$ cat src/rtl/atm_keypad_frontend.sv
// Customer-side keypad front end for the ATM controller. It assembles the keypad fields,
// issues each request over a valid/ready handshake and captures the response for display.
module atm_keypad_frontend #(
  parameter int IDLE_TIMEOUT = 1000,
  parameter int RESP_TIMEOUT = 64,
  parameter int ACC_DIGITS   = 4,
  parameter int AMT_DIGITS   = 4
) (
  input  logic        clk,
  input  logic        rst_n,
  input  logic        key_valid,
  input  logic [3:0]  key_code,
  output logic [11:0] accNumber,
  output logic [3:0]  pin,
  output logic [11:0] destinationAcc,
  output logic [10:0] amount,
  output logic [2:0]  menuOption,
  output logic        req_valid,
  input  logic        req_ready,
  input  logic        resp_valid,
  input  logic        resp_error,
  input  logic [10:0] resp_balance,
  output logic        exit,
  output logic [10:0] disp_balance,
  output logic        disp_error,
  output logic [3:0]  state_o
);

  typedef enum logic [3:0] {
    S_IDLE = 4'd0, S_ACC = 4'd1, S_PIN = 4'd2, S_LOGIN = 4'd3, S_MENU = 4'd4,
    S_DEST = 4'd5, S_AMT = 4'd6, S_ISSUE = 4'd7, S_WAIT = 4'd8
  } state_t;

  localparam int TMAX = (IDLE_TIMEOUT > RESP_TIMEOUT) ? IDLE_TIMEOUT : RESP_TIMEOUT;
  localparam int TW   = $clog2(TMAX + 1);
  localparam logic [TW-1:0] IDLE_LAST = TW'(IDLE_TIMEOUT - 1);
  localparam logic [TW-1:0] RESP_LAST = TW'(RESP_TIMEOUT - 1);
  localparam logic [TW-1:0] TIMER_SAT = TW'(TMAX);

  state_t          state_q, state_d;
  logic [13:0]     acc_q, acc_shifted, limit;
  logic [3:0]      cnt_q, max_digits;
  logic [TW-1:0]   timer_q;
  logic            resp_err_q, reject_q;
  logic            is_digit, is_enter, is_clear, is_cancel;
  logic            entry_state, is_login, enter_ok, do_logout, idle_expire, resp_expire;

  // Key decode and per-field entry rules.
  // NOTE: every always_comb output gets a default first so no path can infer a latch.
  always_comb begin
    is_digit    = key_valid && (key_code <= 4'd9);
    is_enter    = key_valid && (key_code == 4'hA);
    is_clear    = key_valid && (key_code == 4'hB);
    is_cancel   = key_valid && (key_code == 4'hC);
    entry_state = state_q inside {S_ACC, S_PIN, S_MENU, S_DEST, S_AMT};
    is_login    = (menuOption == 3'd0);
    acc_shifted = acc_q * 14'd10 + {10'd0, key_code};
    max_digits  = 4'd0;
    limit       = 14'd0;
    case (state_q)
      S_ACC, S_DEST: begin max_digits = 4'(ACC_DIGITS); limit = 14'd4095; end
      S_PIN:         begin max_digits = 4'd1;           limit = 14'd9;    end
      S_AMT:         begin max_digits = 4'(AMT_DIGITS); limit = 14'd2047; end
      default:       ;
    endcase
    if (state_q == S_MENU)
      enter_ok = is_enter && (cnt_q != 4'd0) && (acc_q inside {14'd0, [14'd3:14'd6]});
    else
      enter_ok = is_enter && (cnt_q != 4'd0) && (acc_q <= limit);
    idle_expire = entry_state && !key_valid && (timer_q == IDLE_LAST);
    resp_expire = (state_q == S_WAIT) && !resp_valid && (timer_q == RESP_LAST);
    // Menu option 0 is a voluntary logout and shares the cancel path.
    do_logout   = (is_cancel && (entry_state || state_q == S_IDLE)) || idle_expire ||
                  (state_q == S_MENU && enter_ok && acc_q == 14'd0);
  end

  // NOTE: sequential state uses non-blocking assignments only, so every register samples pre-edge values.
  always_ff @(posedge clk or negedge rst_n) begin
    if (!rst_n) state_q <= S_IDLE;
    else        state_q <= state_d;
  end

  always_comb begin
    state_d = state_q;
    if (do_logout) state_d = S_IDLE;
    else begin
      case (state_q)
        S_IDLE: if (is_digit) state_d = S_ACC;
        S_ACC:  if (enter_ok) state_d = S_PIN;
        S_PIN:  if (enter_ok) state_d = S_LOGIN;
        S_MENU: if (enter_ok) begin
          case (acc_q[2:0])
            3'd3:       state_d = S_ISSUE;
            3'd4, 3'd5: state_d = S_AMT;
            3'd6:       state_d = S_DEST;
            default:    ;
          endcase
        end
        S_DEST: if (enter_ok) state_d = S_AMT;
        S_AMT:  if (enter_ok) state_d = S_ISSUE;
        S_LOGIN, S_ISSUE: if (req_valid && req_ready) state_d = S_WAIT;
        S_WAIT: if (resp_valid)       state_d = (is_login && resp_error) ? S_ACC : S_MENU;
                else if (resp_expire) state_d = is_login ? S_ACC : S_MENU;
        default: state_d = S_IDLE;
      endcase
    end
  end

  always_comb begin
    state_o    = state_q;
    disp_error = resp_err_q | reject_q;
  end

  // Field assembly, request/response registers and the shared inactivity/response timer.
  always_ff @(posedge clk or negedge rst_n) begin
    if (!rst_n) begin
      acc_q <= '0; cnt_q <= '0; timer_q <= '0;
      accNumber <= '0; pin <= '0; destinationAcc <= '0; amount <= '0; menuOption <= '0;
      req_valid <= 1'b0; exit <= 1'b0; disp_balance <= '0; resp_err_q <= 1'b0; reject_q <= 1'b0;
    end else begin
      exit     <= 1'b0;
      reject_q <= 1'b0;
      if ((state_d != state_q) || (key_valid && entry_state)) timer_q <= '0;
      else if (timer_q != TIMER_SAT)                          timer_q <= timer_q + 1'b1;

      if (do_logout) begin
        exit <= 1'b1;
        acc_q <= '0; cnt_q <= '0;
        accNumber <= '0; pin <= '0; destinationAcc <= '0; amount <= '0; menuOption <= '0;
        req_valid <= 1'b0; disp_balance <= '0; resp_err_q <= 1'b0;
      end else begin
        case (state_q)
          S_IDLE: if (is_digit) begin acc_q <= {10'd0, key_code}; cnt_q <= 4'd1; end
          S_ACC, S_PIN, S_MENU, S_DEST, S_AMT: begin
            if (is_clear || is_enter) begin acc_q <= '0; cnt_q <= '0; end
            if (is_enter && !enter_ok) reject_q <= 1'b1;
            if (is_clear || (is_enter && !enter_ok)) begin
              case (state_q)
                S_ACC:   accNumber <= '0;
                S_PIN:   pin <= '0;
                S_DEST:  destinationAcc <= '0;
                S_AMT:   amount <= '0;
                default: ;
              endcase
            end
            if (is_digit) begin
              if (state_q == S_MENU) begin acc_q <= {10'd0, key_code}; cnt_q <= 4'd1; end
              else if (cnt_q < max_digits) begin acc_q <= acc_shifted; cnt_q <= cnt_q + 4'd1; end
            end
            if (enter_ok) begin
              case (state_q)
                S_ACC:  accNumber <= acc_q[11:0];
                S_PIN:  begin pin <= acc_q[3:0]; menuOption <= 3'd0; req_valid <= 1'b1; end
                S_MENU: begin
                  menuOption <= acc_q[2:0];
                  if (acc_q == 14'd3) req_valid <= 1'b1;
                end
                S_DEST: destinationAcc <= acc_q[11:0];
                S_AMT:  begin amount <= acc_q[10:0]; req_valid <= 1'b1; end
                default: ;
              endcase
            end
          end
          S_LOGIN, S_ISSUE: if (req_valid && req_ready) req_valid <= 1'b0;
          S_WAIT: if (resp_valid || resp_expire) begin
            resp_err_q <= resp_valid ? resp_error : 1'b1;
            if (resp_valid && !resp_error) disp_balance <= resp_balance;
            if (!is_login) begin amount <= '0; destinationAcc <= '0; end
            else if (!resp_valid || resp_error) begin accNumber <= '0; pin <= '0; end
          end
          default: ;
        endcase
      end
    end
  end

endmodule

$ cat config.mk
export PLATFORM = asap7
export DESIGN_NAME = atm_keypad_frontend
export DESIGN_NICKNAME = d
export VERILOG_FILES = /design/src/rtl/atm_keypad_frontend.sv
export SDC_FILE = /design/constraint.sdc
export NUM_CORES = 1
export LEC_CHECK = 0
export ABC_CLOCK_PERIOD_IN_PS = 990
export CAP_MARGIN = 20
export CORE_UTILIZATION = 69
export CORNER = TC
export CTS_CLUSTER_SIZE = 12
export DETAILED_ROUTE_END_ITERATION = 7
export DONT_BUFFER_PORTS = 1
export PLACE_DENSITY = 0.92
export SLEW_MARGIN = 40
export SYNTH_ARGS = -nofsm -noshare
export SYNTH_HDL_FRONTEND = slang
export SYNTH_SLANG_ARGS = --single-unit
$ cat constraint.sdc
# times in ps, capacitances in fF
create_clock -name clk -period 990 [get_ports clk]
set_input_delay 49.5 -clock clk [delete_from_list [all_inputs] [get_ports clk]]
set_output_delay 49.5 -clock clk [all_outputs]
set_load 0.5 [all_outputs]
==> flow_summary.rst <==
.. list-table::
   :header-rows: 1

   * - Metric
     - Value
   * - Count of clock tree sinks
     - between 80 and 90
   * - Number of violations of the max-capacitance limit
     - 0
   * - Master cell of the clock root buffer
     - BUFx4_ASAP7_75t_R
   * - M3 routed WL
     - between 800 and 900 µm
   * - Final std cell area, no fill
     - just over 90 µm²
   * - Share of cells above drive strength 1
     - between 20% and 30%
   * - Worst min path class
     - input port to register
   * - Overflow left after global routing
     - 0
   * - Pre-antenna DRT Iters
     - 4
   * - Worst vdd rail ir drop
     - ~3.1 mV
   * - Post-synthesis register bit count
     - 89
   * - Placed cell areas
     - between 80 and 90 µm²
   * - Sequential cell area
     - ~34 µm²
   * - Total count of hold-check failures in the final report
     - 0
   * - # DRC
     - 0
   * - Lkg Pwr
     - 63.0 nW
   * - Worst slew margin relative to its limit
     - slightly above 40%
   * - Synthesized area divided by synthesized cell count
     - ~0.14 µm²
   * - Startpoint types
     - register
   * - Routed length per placed instance
     - 2.26 µm
   * - Yosys warning count
     - 1
   * - CTS H-tree depth
     - 3
   * - Filler Cell Count
     - 560
   * - First-iteration detailed-routing DRC count
     - 226
   * - Input/output buffers
     - 0
   * - Latest clock arrival within the worst-skew pair
     - 66 ps
   * - Vias per cell
     - 8.09
   * - Biggest fanout along the worst timing path
     - 18
   * - Simple-Gate Fraction of Synth Area
     - 19.4%
   * - Worst Hold Slack
     - about 5.4 ps
   * - Die Area
     - between 150 and 200 µm²
   * - Type of the worst setup path
     - register to register
   * - CTS max path bufs
     - 2
   * - Shortest period the worst path allows
     - about 660 ps
   * - Xor and xnor fraction of the mapped netlist area
     - under 10%
   * - Slew at the pin with the worst max-slew slack
     - 189 ps
   * - CP top delay family
     - compound AO/OA/AOI/OAI gates
   * - Final clock skew
     - between 5 and 6 ps
   * - Number of nets at the end of the flow
     - 732
   * - Number of antenna diodes
     - 0
   * - First-pass GRT wire length
     - between 2000 and 3000 µm
   * - Pin count of the biggest net entering global routing
     - 90
   * - Overall die height
     - approximately 13 µm
   * - Setup slack of the critical path after layout
     - around 330 ps
   * - Status
     - finished clean
   * - Sequential share of the synthesized area
     - about 39%
   * - Count of endpoints failing setup in the final report
     - 0
   * - Worst path cell trace
     - XNOR2x1, OA33x2, INVx1, AO221x2, AO32x1, OA211x2, AOI21x1, FAx1, INVx1, OR5x1, OR3x1, OA211x2, OA33x2, OAI22x1
   * - Count of vias placed by the detailed router
     - between 6,000 and 7,000
   * - Sum of routed wire segments on M2
     - around 580 µm
   * - CTS tree
     - done
   * - Synthesized-area fraction occupied by ao, oa, aoi and oai cells
     - 24.4%
   * - Top_reg_cell synth
     - DFFASRHQNx1_ASAP7_75t_R
   * - Number of rows created at floorplan
     - 41
   * - Unique masters post-synth
     - 45
   * - Slowest cell on the critical path
     - DFFASRHQNx1_ASAP7_75t_R
   * - Final antenna-violating net count
     - 0
   * - Multi-input gate area
     - approximately 45 µm²
   * - Max Slew Vio Count
     - 0
   * - Die W
     - around 13 µm
   * - Fraction of synthesis flops using an asynchronous set or reset pin
     - 100%
   * - Worst-path clk slew
     - 27 ps
   * - Highest attainable clock frequency
     - approximately 1.5 GHz
   * - Post-route fraction of the period consumed by the critical path
     - 66.3%
   * - Pre-CTS setup slack
     - between 300 and 400 ps
   * - Post-layout util
     - roughly three quarters
   * - Top metal layer carrying routed signals
     - M5
   * - RSZ-0062 raised after global routing
     - no
   * - Starting Density
     - 70.4%
   * - Synthesized instance count
     - around 630
   * - Final estimated routing congestion in global placement
     - around 0.60
   * - Delay of the slowest cell on the worst path
     - 134 ps
   * - Cts bufs inserted
     - 9
   * - Required time of the critical path
     - 1039 ps
   * - HPWL reported at the end of detailed placement
     - 1290 µm
   * - Setup TNS after final layout
     - 0 ps
   * - Post-Synthesis Cell Area
     - roughly 88 µm²
   * - Power density normalized to cell area
     - approximately 5000 nW/µm²
   * - Top-Level Pins
     - between 80 and 90
   * - Final wirelength
     - approximately 1800 µm
   * - Global router's overall resource usage
     - 12.3%
   * - Endpoint class of the critical path
     - register
   * - M4 wire length
     - roughly 280 µm
   * - Arrival time at the worst endpoint
     - a little over 700 ps
   * - Via count of the first global-routing pass
     - around 5,700
   * - Area added between synthesis and finish
     - 6.78%
   * - Core area
     - between 100 and 150 µm²
   * - Worst path bufs/invs
     - 2
   * - Area share of fa/ha/maj cells after synthesis
     - around 1.5%
   * - Largest family of logic cells by synthesized area
     - compound AO/OA/AOI/OAI gates
[synth_stat cells (all sizes together) (6+ instances only)]
master | number | area share, %
AND2 | 19 | 2.0
AND3 | 33 | 3.4
AND4 | 16 | 1.9
AO21 | 41 | 4.1
AO221 | 6 | 1.0
AO32 | 7 | 0.93
AOI21 | 12 | 1.6
BUF | 41 | 4.6
DFFASRHQN | 89 | 39
INV | 96 | 4.8
NAND2 | 32 | 3.2
NOR2 | 25 | 2.7
OA21 | 24 | 2.8
OA211 | 15 | 2.0
OAI21 | 17 | 2.3
OAI22 | 44 | 7.3
OR2 | 7 | 0.70
OR3 | 28 | 2.8
OR4 | 6 | 0.70
XNOR2 | 28 | 5.2
XOR2 | 8 | 1.5
[cell families after synthesis]
| logic type | Yosys count |
|---|---|
| buffers and inverters | 137 |
| flip-flops | 89 |
| AO/OA/AOI/OAI | 178 |
| adder cells (fa/ha/maj) | 7 |
| XOR/XNOR | 36 |
| other | 1 |
| AND/OR/NAND/NOR | 180 |
[where the power goes]
group / internal, W / total (W) / leakage (nW) / switching (W)
Clock: 0.0000291 / 0.0000655 / 2.19 / 0.0000364
Combinational: 0.000125 / 0.000261 / 47.5 / 0.000136
Sequential: 0.0000916 / 0.000131 / 13.2 / 0.0000399
[worst register-to-register path, delay by kind of cell (launching register included)]
family	cells	stage delay, ps
flip-flops	1	134
adder cells (fa/ha/maj)	1	65
buffers and inverters	2	25
AND/OR/NAND/NOR	2	95
XOR/XNOR	1	55
AO/OA/AOI/OAI	8	266
[area by class of cell]
cell class | count | area share [%]
multi-input cells | 401 | 48.6
flip-flops and latches | 89 | 36.1
inverters | 96 | 4.54
tie cells | 89 | 4.17
well taps | 82 | 2.56
repair buffers | 20 | 2.12
clock buffers | 12 | 1.58
clock inverters | 3 | 0.296
[cell usage in the layout, fill, tap and decap left out, types with 6 or more instances in the layout]
master / count
NAND2x1_ASAP7_75t_R: 32
OR4x1_ASAP7_75t_R: 6
AND2x2_ASAP7_75t_R: 18
BUFx2_ASAP7_75t_R: 16
AO32x1_ASAP7_75t_R: 7
NOR2x1_ASAP7_75t_R: 22
OA211x2_ASAP7_75t_R: 15
BUFx4_ASAP7_75t_R: 9
OR3x1_ASAP7_75t_R: 28
OAI22x1_ASAP7_75t_R: 44
AOI21x1_ASAP7_75t_R: 12
OA21x2_ASAP7_75t_R: 24
AO21x1_ASAP7_75t_R: 40
INVx1_ASAP7_75t_R: 93
AND4x1_ASAP7_75t_R: 16
XNOR2x2_ASAP7_75t_R: 26
OAI21x1_ASAP7_75t_R: 17
DFFASRHQNx1_ASAP7_75t_R: 89
OR2x2_ASAP7_75t_R: 7
XOR2x2_ASAP7_75t_R: 8
TIEHIx1_ASAP7_75t_R: 89
AND3x1_ASAP7_75t_R: 32
[sequential cells by signal, indices dropped and copies added (netlist names)]
signal	count
acc_q	14
req_valid	1
cnt_q	4
pin	4
timer_q	10
resp_err_q	1
disp_balance	11
destinationAcc	12
exit	1
amount	11
reject_q	1
accNumber	12
state_o	4
menuOption	3
[through the flow]
| stage | std cells | total power (W) |
|---|---|---|
| after floorplan | 716 | 0.000374 |
| after global placement | 757 | 0.000380 |
| after detailed placement | 757 | 0.000384 |
| after CTS | 788 | 0.000452 |
| after global routing | 792 | 0.000473 |
| final | 792 | 0.000458 |
[layer usage]
layer,vias to the layer above,GRT usage (%)
M3,652,24.4
M7,-,0
M2,3484,30.2
M5,0,2.54
M4,50,3.46
M1,2224,-
M6,0,0
[what timing repair did]
action                    4_1_cts  5_1_grt
hold endpoints to repair      102       21
setup buffers                   0        0
hold buffers                   16        1
[worst paths after layout]
| check | start | to | slack (ps) | cells past startpoint |
|---|---|---|---|---|
| setup reg to reg | acc_q[5] | acc_q[13] | 333 | 14 |
| setup / recovery | acc_q[5] | acc_q[13] | 333 | 14 |
| min in group asynchronous | rst_n | acc_q[10] | 9 | 3 |
| hold reg to reg | amount[10] | amount[10] | 57 | 1 |
| max in group asynchronous | rst_n | timer_q[5] | 893 | 4 |
| hold / removal | key_code[0] | reject_q | 5 | 3 |
(Power assumes the default switching activity.)
